### src/rtl/inst_mem_responder.sv
// ---------------------------------------------------------------------------
// inst_mem_responder
//
// Program-memory responder for the control unit's instruction-fetch port.
// It accepts one fetch at a time. After a fixed number of wait states it
// returns the 32-bit word using a valid/ack handshake. A separate write-only
// load port fills program memory at any time.
//
// Optional feature macro: INST_MEM_PARITY_EN
//   Defined   : one even-parity bit is stored per word. A parity mismatch on a
//               fetch of a loaded, in-range word raises fetch_err. A sticky
//               parity_err output is added.
//   Undefined : no parity storage and no parity_err port.
//
// Ports
//   clk          in   1       rising-edge clock
//   sys_rst_n    in   1       asynchronous active-low reset
//   fetch_req    in   1       fetch request, accepted when fetch_ready is high
//   fetch_addr   in   ADDR_W  word address to fetch
//   fetch_ready  out  1       idle, can accept a request
//   fetch_valid  out  1       response valid, held until fetch_ack
//   fetch_data   out  32      instruction word (0 if unloaded or out of range)
//   fetch_err    out  1       error qualifier, meaningful with fetch_valid
//   fetch_ack    in   1       requester consumed the response
//   load_we      in   1       program-load write strobe
//   load_addr    in   5       program-load word address
//   load_data    in   32      program-load data
//   parity_err   out  1       (INST_MEM_PARITY_EN only) sticky parity error
// ---------------------------------------------------------------------------
module inst_mem_responder #(
   parameter int DEPTH       = 32,
   parameter int ADDR_W      = 16,
   parameter int WAIT_CYCLES = 2
) (
   input  logic              clk,
   input  logic              sys_rst_n,
   input  logic              fetch_req,
   input  logic [ADDR_W-1:0] fetch_addr,
   output logic              fetch_ready,
   output logic              fetch_valid,
   output logic [31:0]       fetch_data,
   output logic              fetch_err,
   input  logic              fetch_ack,
   input  logic              load_we,
   input  logic [4:0]        load_addr,
   input  logic [31:0]       load_data
`ifdef INST_MEM_PARITY_EN
   ,
   output logic              parity_err
`endif
);

   localparam int IDX_W = (DEPTH > 1) ? $clog2(DEPTH) : 1;
   localparam logic [3:0] WAIT_LAST = 4'(WAIT_CYCLES);

   typedef enum logic [1:0] {
      S_IDLE,
      S_WAIT,
      S_RESP
   } state_t;

   state_t            state_reg, state_next;
   logic [3:0]        cnt_reg, cnt_next;
   logic              accept;

   logic [IDX_W-1:0]  load_idx;
   logic [IDX_W-1:0]  fetch_idx;
   logic              load_in_range;
   logic              fetch_in_range;
   logic [DEPTH-1:0]  load_hit;
   logic              load_wr;
   logic [DEPTH-1:0]  loaded_reg;

   logic [31:0]       mem_array [DEPTH];
   logic [31:0]       rd_word_reg;
   logic              hit_reg;      // captured: in range and loaded
   logic              oor_reg;      // captured: address out of range

   assign load_idx       = load_addr[IDX_W-1:0];
   assign fetch_idx      = fetch_addr[IDX_W-1:0];
   assign fetch_in_range = (fetch_addr < ADDR_W'(DEPTH));

   // The 5-bit load address cannot exceed a 32-word memory. The range check
   // is only built when it can actually fail.
   generate
      if (DEPTH >= 32) begin : g_load_full
         assign load_in_range = 1'b1;
      end else begin : g_load_part
         assign load_in_range = (load_addr < 5'(DEPTH));
      end
   endgenerate

   // Per-word write decode. It drives both the loaded bitmap and the write enable.
   generate
      for (genvar gi = 0; gi < DEPTH; gi++) begin : g_load_dec
         assign load_hit[gi] = load_we && load_in_range && (load_idx == IDX_W'(gi));
      end
   endgenerate

   assign load_wr = |load_hit;

   // ---------------- control FSM ----------------
   always_ff @(posedge clk or negedge sys_rst_n) begin
      if (!sys_rst_n) begin
         state_reg <= S_IDLE;
         cnt_reg   <= 4'd0;
      end else begin
         state_reg <= state_next;
         cnt_reg   <= cnt_next;
      end
   end

   // WAIT lasts WAIT_CYCLES+1 clocks. Accept-to-valid latency is therefore
   // WAIT_CYCLES+1 edges for every setting, including zero.
   always_comb begin
      state_next = state_reg;
      cnt_next   = cnt_reg;
      accept     = 1'b0;
      case (state_reg)
         S_IDLE: begin
            if (fetch_req) begin
               accept     = 1'b1;
               cnt_next   = 4'd0;
               state_next = S_WAIT;
            end
         end
         S_WAIT: begin
            if (cnt_reg == WAIT_LAST) begin
               state_next = S_RESP;
            end else begin
               cnt_next = cnt_reg + 4'd1;
            end
         end
         S_RESP: begin
            if (fetch_ack) begin
               state_next = S_IDLE;
            end
         end
         default: state_next = S_IDLE;
      endcase
   end

   assign fetch_ready = (state_reg == S_IDLE);
   assign fetch_valid = (state_reg == S_RESP);

   // ---------------- status capture (reset) ----------------
   always_ff @(posedge clk or negedge sys_rst_n) begin
      if (!sys_rst_n) begin
         loaded_reg <= '0;
         hit_reg    <= 1'b0;
         oor_reg    <= 1'b0;
      end else begin
         loaded_reg <= loaded_reg | load_hit;
         // Uses the pre-edge bitmap, so a same-edge load is not yet visible.
         if (accept) begin
            hit_reg <= fetch_in_range && loaded_reg[fetch_idx];
            oor_reg <= !fetch_in_range;
         end
      end
   end

   // ---------------- storage (no reset, RAM-inferable) ----------------
   // The registered read takes the old word when a load hits the same
   // address on the accept edge.
   always_ff @(posedge clk) begin
      if (load_wr) begin
         mem_array[load_idx] <= load_data;
      end
      if (accept) begin
         rd_word_reg <= mem_array[fetch_idx];
      end
   end

   assign fetch_data = hit_reg ? rd_word_reg : 32'h0;

`ifdef INST_MEM_PARITY_EN
   logic              par_array [DEPTH];
   logic              rd_par_reg;
   logic              par_bad;
   logic              parity_err_reg;

   always_ff @(posedge clk) begin
      if (load_wr) begin
         par_array[load_idx] <= ^load_data;
      end
      if (accept) begin
         rd_par_reg <= par_array[fetch_idx];
      end
   end

   // Unloaded words have no meaningful parity and are never flagged.
   assign par_bad = hit_reg && ((^rd_word_reg) != rd_par_reg);

   always_ff @(posedge clk or negedge sys_rst_n) begin
      if (!sys_rst_n) begin
         parity_err_reg <= 1'b0;
      end else if ((state_reg == S_RESP) && par_bad) begin
         parity_err_reg <= 1'b1;
      end
   end

   assign parity_err = parity_err_reg;
   assign fetch_err  = oor_reg | par_bad;
`else
   assign fetch_err  = oor_reg;
`endif

endmodule

### config.mk
export PLATFORM = asap7
export DESIGN_NAME = inst_mem_responder
export DESIGN_NICKNAME = d
export VERILOG_FILES = /design/src/rtl/inst_mem_responder.sv
export SDC_FILE = /design/constraint.sdc
export NUM_CORES = 1
export LEC_CHECK = 0
export ABC_CLOCK_PERIOD_IN_PS = 250
export BUFFER_PORTS_ARGS = -buffer_cell BUFx2_ASAP7_75t_R
export CAP_MARGIN = 10
export CORE_MARGIN = 0.5
export CORE_UTILIZATION = 50
export CORNER = BC
export CTS_BUF_LIST = BUFx8_ASAP7_75t_R
export DETAILED_ROUTE_END_ITERATION = 7
export PLACE_DENSITY = 0.68
export RECOVER_POWER = 25
export SLEW_MARGIN = 20
export SYNTH_ARGS = -nofsm -noshare
export SYNTH_HDL_FRONTEND = slang
export SYNTH_SLANG_ARGS = --single-unit
### constraint.sdc
# times in ps, capacitances in fF
create_clock -name clk -period 250 [get_ports clk]
set_clock_uncertainty 20 [all_clocks]
set_input_delay 25 -clock clk [delete_from_list [all_inputs] [get_ports clk]]
set_output_delay 25 -clock clk [all_outputs]
set_load 0.5 [all_outputs]
==> summary.md, run 1 <==
| Metric | Value |
|---|---|
| DRT Pass-1 Iters | `4` |
| CP Launch Type | `flip-flop` |
| Detailed Route WL | `17,600 um` |
| M4 Wirelength | `2109 um` |
| Worst-margin pin slew | `166.5 ps` |
| ANT nets after route | `0` |
| RSZ-0062 raised after global routing | `true` |
| Die Footprint | `1499 um2` |
| # port buffers | `92` |
| Drt initial violations | `1,273` |
| Antenna cells | `0` |
| Placed insts | `5,843` |
| First-pass GRT wire length | `25,740 um` |
| Unique masters post-synth | `34` |
| Pwr/cell area | `26,230 nW/um2` |
| MaxCap Viol Count | `0` |
| Fraction of layout instances using a drive strength above 1 | `0.2172` |
| Root buffer cell | `BUFx8` |
| Status | `complete, but fails checks` |
| Routed vias | `50,320` |
| Synth top area share | `0.4330` |
| Fraction of the mapped netlist area in adder cells | `0` |
| Largest net degree at the start of global routing | `40` |
| Min Tclk post-route | `254.2 ps` |
| Worst Hold Class | `primary input to flip-flop` |
| Fmax | `3935 MHz` |
| DIE WIDTH | `38.71 um` |
| Final instance area | `774.8 um2` |
| Relative max-transition margin | `0.4797` |
| Gr ovfl total | `0` |
| Clk slew on worst S/H paths | `12 ps` |
| Seq/Total Area, Yosys | `0.4543` |
| Drt via density | `8.021` |
| Mapped cell area | `711.2 um2` |
| Combinational family with the most area after synthesis | `simple AND/OR/NAND/NOR gates` |
| Failing checks | `negative setup slack` |
| Fin crit share | `1.017` |
| Leakage | `476.8 nW` |
| Post-DP HPWL | `11,300 um` |
| Htree depth | `3` |
| Final Max Slew Viols | `0` |
| Layout area overhead | `8.942%` |
| Xor-xnor portion of the synthesized cell area | `0` |
| Clock Tree Buf Depth | `3` |
| Worst vdd ir | `9015 uV` |
| Area of the core | `1413 um2` |
| Simple-gate share of the synthesized area | `0.2603` |
| Routed len/inst | `2.806 um` |
| Post-synthesis register bit count | `1,096` |
| Total CTS buffers | `121` |
| Final setup margin | `-4.156 ps` |
| Total power | `20.32 mW` |
| Area after DPL | `731.4 um2` |
| Final setup fails | `6` |
| DRC viols | `0` |
| Clk sinks | `1,096` |
| Die Height | `38.71 um` |
| Critical Path RT | `205 ps` |
| Clock Latency Late Sink | `81 ps` |
| Final hold vios | `0` |
| Final cell count without fillers | `6,273` |
| Main area contributors after synthesis | `DFFHQNx1 (43%), AO21x1 (13%), NOR2x1 (12%), NAND2x1 (9.6%), BUFx2 (4.7%)` |
| Mapped Cells | `5,532` |
| M2 WL | `6862 um` |
| Max reg flops | `1,024` |
| M3 wire len | `8334 um` |
| GRT Util Overall | `0.1384` |
| Post-CTS Setup Inserts | `0` |
| # IOs | `93` |
| Gpl congestion | `0.5748` |
| Ys async rst share | `0.03650` |
| Nets | `5,887` |
| FILL cells | `7,207` |
| Row count | `139` |
| CTS tree | `built` |
| Initial Util | `0.5035` |
| YS warnings | `1` |
| Syn Area/Cell | `0.1286 um2` |
| Worst setup EP type | `output port` |
| Final Util | `0.5485` |
| Leading area contributor after synthesis | `DFFHQNx1` |
| Vias in the first global route | `44,000` |
| Prevailing post-synth register cell | `DFFHQNx1` |
| Count leader, synth | `AO21x1` |
| Maximum fanout along the worst path | `12` |
| Post-synth top cells | `AO21x1 (1,085), DFFHQNx1 (1,056), NOR2x1 (948)` |
| Crit path DAT | `209 ps` |
| Setup CP Type | `flip-flop to output port` |
| Post-synthesis compound-gate area fraction | `0.2077` |
-- cell families after synthesis --
logic type | count (synthesis)
flops | 1096
simple gates | 2076
compound gates | 1504
other cells | 1
buf+inv | 855
-- path summary, 6_finish.rpt --
| kind | from | to | slack (ps) | cells after the start |
|---|---|---|---|---|
| setup / recovery | hit_reg | fetch_data[23] | -4 | 3 |
| hold / removal | fetch_addr[5] | hit_reg | 5 | 7 |
| setup reg to reg | state_reg[0] | hit_reg | 15 | 8 |
| hold reg to reg | loaded_reg[11] | loaded_reg[11] | 16 | 1 |
| max in group asynchronous | sys_rst_n | state_reg[0] | 139 | 8 |
| min in group asynchronous | sys_rst_n | cnt_reg[3] | 15 | 7 |
-- final cells by class --
cell class,instances,area (um2),share of cell area
multi-input combinational,3580,333.4,0.4303
clock buffer,153,26.77,0.03455
sequential,1096,323.1,0.4170
tie,40,1.750,0.002258
tap,348,10.15,0.01310
timing repair buffer,661,61.56,0.07945
inverter,329,14.55,0.01878
clock inverter,66,3.499,0.004516
-- layer usage --
| layer | track usage | share of wire | vias to the layer above |
|---|---|---|---|
| M1 | - | - | 19050 |
| M2 | 0.3541 | 0.39 | 27840 |
| M3 | 0.2764 | 0.47 | 3176 |
| M4 | 0.02774 | 0.12 | 256 |
| M5 | 0.01769 | 0.017 | 0 |
| M6 | 0 | 0 | 0 |
| M7 | 0 | 0 | - |
-- report_power, final --
part,switching (mW),internal [mW],leakage [nW]
clock,2.40,2.82,24.8
combinational,1.87,2.60,289
sequential,1.34,9.30,163
-- worst max-delay path: stages (launching register included) --
cell,delay (ps)
DFFASRHQNx1,51
BUFx6f,21
NOR2x2,15
BUFx2,16
-- cells in the final DEF, fill, tap and decap left out, types with 2 or more instances in the layout --
master | synthesis | final
OR2x2 | 5 | 5
AND2x4 | 1 | 2
INVx1 | 327 | 380
DFFASRHQNx1 | 40 | 40
BUFx8 | 0 | 154
AND3x1 | 122 | 121
AO221x1 | 4 | 4
BUFx3 | 45 | 176
AO33x2 | 127 | 127
OA21x2 | 5 | 5
NOR2x1 | 948 | 939
OA211x2 | 263 | 263
NAND2x1 | 782 | 782
BUFx2 | 455 | 354
AOI21x1 | 3 | 3
AO21x1 | 1085 | 1085
TIEHIx1 | 1 | 40
AND2x2 | 35 | 34
INVx2 | 1 | 8
BUFx24 | 0 | 4
DFFHQNx1 | 1056 | 1056
AND5x1 | 32 | 32
OR5x1 | 2 | 2
OR4x1 | 129 | 129
OAI21x1 | 13 | 13
OR3x1 | 9 | 9
NOR2x2 | 10 | 19
BUFx6f | 12 | 125
INVx3 | 0 | 3
-- timing repair --
action	in CTS	in global routing
endpoints found under the hold margin	1132	0
hold buffers	212	0
endpoints found under the setup margin	20	25
gates resized for setup	9	2
pin swaps	0	6
-- metrics by stage --
| stage | TNS, ps | hold WS (ps) | setup WS, ps |
|---|---|---|---|
| final | -12.11 | 5.089 | -4.156 |
| after global routing | -261.4 | 1.462 | -15.97 |
| after CTS | -57.22 | 0.03136 | -5.537 |
| after detailed placement | 0 | 16.60 | 1.135 |
| after global placement | 0 | 16.21 | 1.014 |
| after floorplan | 0 | -11.90 | 34.45 |
(Power assumes the default switching activity.)
==> inputs of run 2 (changes only) <==
--- a/config.mk
+++ b/config.mk
@@ -5,13 +5,14 @@
 export SDC_FILE = /design/constraint.sdc
 export NUM_CORES = 1
 export LEC_CHECK = 0
+export ABC_AREA = 1
 export ABC_CLOCK_PERIOD_IN_PS = 250
 export BUFFER_PORTS_ARGS = -buffer_cell BUFx2_ASAP7_75t_R
 export CAP_MARGIN = 10
 export CORE_MARGIN = 0.5
 export CORE_UTILIZATION = 50
 export CORNER = BC
-export CTS_BUF_LIST = BUFx8_ASAP7_75t_R
+export CTS_BUF_LIST = BUFx16f_ASAP7_75t_R
 export DETAILED_ROUTE_END_ITERATION = 7
 export PLACE_DENSITY = 0.68
 export RECOVER_POWER = 25
==> summary.md, run 2 <==
| Metric | Value |
|---|---|
| Mapped cell area | `787.3 um2` |
| Row count | `146` |
| M4 Wirelength | `1931 um` |
| Clk sinks | `1,096` |
| Root buffer cell | `BUFx16f` |
| Area of the core | `1562 um2` |
| First-pass GRT wire length | `28,340 um` |
| Prevailing post-synth register cell | `DFFHQNx1` |
| Unique masters post-synth | `28` |
| Post-synth top cells | `NAND2x1 (1,257), DFFHQNx1 (1,056), OA21x2 (882)` |
| YS warnings | `1` |
| Leading area contributor after synthesis | `DFFHQNx1` |
| DIE WIDTH | `40.68 um` |
| Clk slew on worst S/H paths | `19 ps` |
| DRC viols | `0` |
| Largest net degree at the start of global routing | `50` |
| Die Height | `40.68 um` |
| CTS tree | `built` |
| Fmax | `4021 MHz` |
| Post-DP HPWL | `12,650 um` |
| Fraction of layout instances using a drive strength above 1 | `0.2653` |
| Critical Path RT | `205 ps` |
| Syn Area/Cell | `0.1270 um2` |
| Synth top area share | `0.3911` |
| Die Footprint | `1655 um2` |
| Htree depth | `2` |
| M2 WL | `7538 um` |
| Detailed Route WL | `19,320 um` |
| Most frequent cells in the layout | `NAND2x1 (1,242), DFFHQNx1 (1,056), OA21x2 (882)` |
| Final setup margin | `1.334 ps` |
| Clock Latency Late Sink | `77 ps` |
| DRT Pass-1 Iters | `4` |
| Status | `finished, final reports clean` |
| Seq/Total Area, Yosys | `0.4104` |
| Most common cell after layout, fill and taps aside | `NAND2x1` |
| Setup CP Type | `flip-flop to output port` |
| Layout area overhead | `7.039%` |
| Antenna cells | `0` |
| Worst-margin pin slew | `207.1 ps` |
| Final setup fails | `0` |
| Gpl congestion | `0.5731` |
| MaxCap Viol Count | `0` |
| Ys async rst share | `0.03650` |
| Max reg flops | `1,024` |
| Final Max Slew Viols | `0` |
| Bufs and invs on worst path | `3` |
| Pwr/cell area | `22,980 nW/um2` |
| Worst-path cell chain | `BUFx12 -> BUFx12f -> NOR2x2 -> BUFx3` |
| Gr ovfl total | `0` |
| Drt via density | `8.006` |
| Min Tclk post-route | `248.7 ps` |
| Worst setup EP type | `output port` |
| Worst slack, placed | `12.54 ps` |
| Post-synthesis register bit count | `1,096` |
| Routed len/inst | `2.837 um` |
| Clock Tree Buf Depth | `3` |
| Crit-path slowest cell | `DFFASRHQNx1` |
| Slowest stage delay, CP | `49 ps` |
| Relative max-transition margin | `0.3529` |
| Initial Util | `0.5039` |
| Nets | `6,456` |
| Fin crit share | `0.9947` |
| Total CTS buffers | `57` |
| ANT nets after route | `0` |
| Worst Hold Class | `primary input to flip-flop` |
| Sum of negative setup slack | `0 ps` |
| Main area contributors after synthesis | `DFFHQNx1 (39%), NAND2x1 (14%), OA21x2 (11%), AO21x1 (6.6%), NOR2x1 (6.4%)` |
| Vias in the first global route | `46,820` |
| Drt initial violations | `1,135` |
| # IOs | `93` |
| FILL cells | `8,035` |
| RSZ-0062 raised after global routing | `true` |
| Crit path DAT | `204 ps` |
| GRT Util Overall | `0.1382` |
| # port buffers | `92` |
| Top delay family on crit path | `buffers and inverters` |
| Final hold vios | `0` |
| Count leader, synth | `NAND2x1` |
| M3 wire len | `9618 um` |
| Leakage | `510.7 nW` |
| Routed vias | `54,530` |
| CP Launch Type | `flip-flop` |
| Mapped Cells | `6,201` |
| Worst vdd ir | `10,180 uV` |
| Maximum fanout along the worst path | `6` |
## run 2: changes by cell type after synthesis, sizes merged, moves of 263 or more
cell	change
AO21	-493
AOI21	+316
NAND2	+475
NOR2	-378
OA21	+877
OA211	-263
OAI21	+334
## run 2: where the power goes
| group | switching [mW] | internal (mW) |
|---|---|---|
| Combinational | 2.23 | 2.35 |
| Clock | 2.52 | 2.60 |
| Sequential | 0.901 | 8.76 |
| Total | 5.65 | 13.7 |
## run 2: path summary, 6_finish.rpt
kind	from	endpoint	slack [ps]	depth (start not counted)
worst max-delay path	hit_reg	fetch_data[25]	1	4
worst min-delay path	load_data[16]	mem_array[15][16]	5	5
worst max register to register	state_reg[0]	rd_word_reg[20]	25	4
worst min register to register	loaded_reg[23]	loaded_reg[23]	16	1
max in group asynchronous	sys_rst_n	cnt_reg[0]	162	6
min in group asynchronous	sys_rst_n	loaded_reg[4]	11	6
## run 2: layout make-up
| class | instances | area (um2) | area share |
|---|---|---|---|
| Clock inverter | 37 | 3.455 | 0.004100 |
| Multi-Input combinational cell | 4100 | 400.1 | 0.4748 |
| Tap cell | 366 | 10.67 | 0.01266 |
| Sequential cell | 1096 | 323.1 | 0.3834 |
| Timing Repair Buffer | 663 | 61.94 | 0.07350 |
| Clock buffer | 69 | 22.13 | 0.02626 |
| Inverter | 440 | 19.58 | 0.02324 |
| Tie cell | 40 | 1.750 | 0.002076 |
## run 2: timing repair
action                                 in CTS  in global routing
pin swaps                                  11                  1
endpoints found under the hold margin     931                  0
gates resized for setup                    32                  9
setup endpoints to repair                  17                 20
hold buffers                              185                  0
setup buffers                               6                  0
gates cloned                                2                  0
## run 2: through the flow
| stage | power, mW | util | area, um2 | hold slack [ps] | std cells |
|---|---|---|---|---|---|
| after global routing | 19.80 | 0.5394 | 842.7 | 5.142 | 6811 |
| final | 19.37 | 0.5394 | 842.7 | 4.686 | 6811 |
| after detailed placement | 14.32 | 0.5163 | 806.7 | 15.87 | 6512 |
| after floorplan | 13.75 | - | 789.0 | -11.90 | 6240 |
| after global placement | 14.29 | 0.5163 | 806.7 | 15.89 | 6512 |
| after CTS | 19.37 | 0.5427 | 848.0 | 0.03342 | 6811 |
## run 2: cell families after synthesis
| logic type | Yosys count | share of synthesized area |
|---|---|---|
| and+or+nand+nor | 1885 | 0.2096 |
| DFF | 1096 | 0.4104 |
| buffers and inverters | 1004 | 0.08369 |
| other | 1 | 0.00005556 |
| AOI/OAI and AO/OA | 2215 | 0.2963 |
## run 2: worst register-to-register path: cells and delay by family (launching register included)
family / cells / stage delay (ps)
AO/OA/AOI/OAI: 2 / 79
flip-flops: 1 / 50
AND/OR/NAND/NOR: 1 / 35
buffers and inverters: 1 / 25
## run 2: routing by layer
metal | share of wire | GRT usage | vias to the layer above
M7 | 0 | 0 | -
M5 | 0.012 | 0.01279 | 0
M1 | - | - | 20340
M3 | 0.50 | 0.2915 | 2916
M2 | 0.39 | 0.3467 | 31050
M6 | 0 | 0 | 0
M4 | 0.10 | 0.01831 | 226
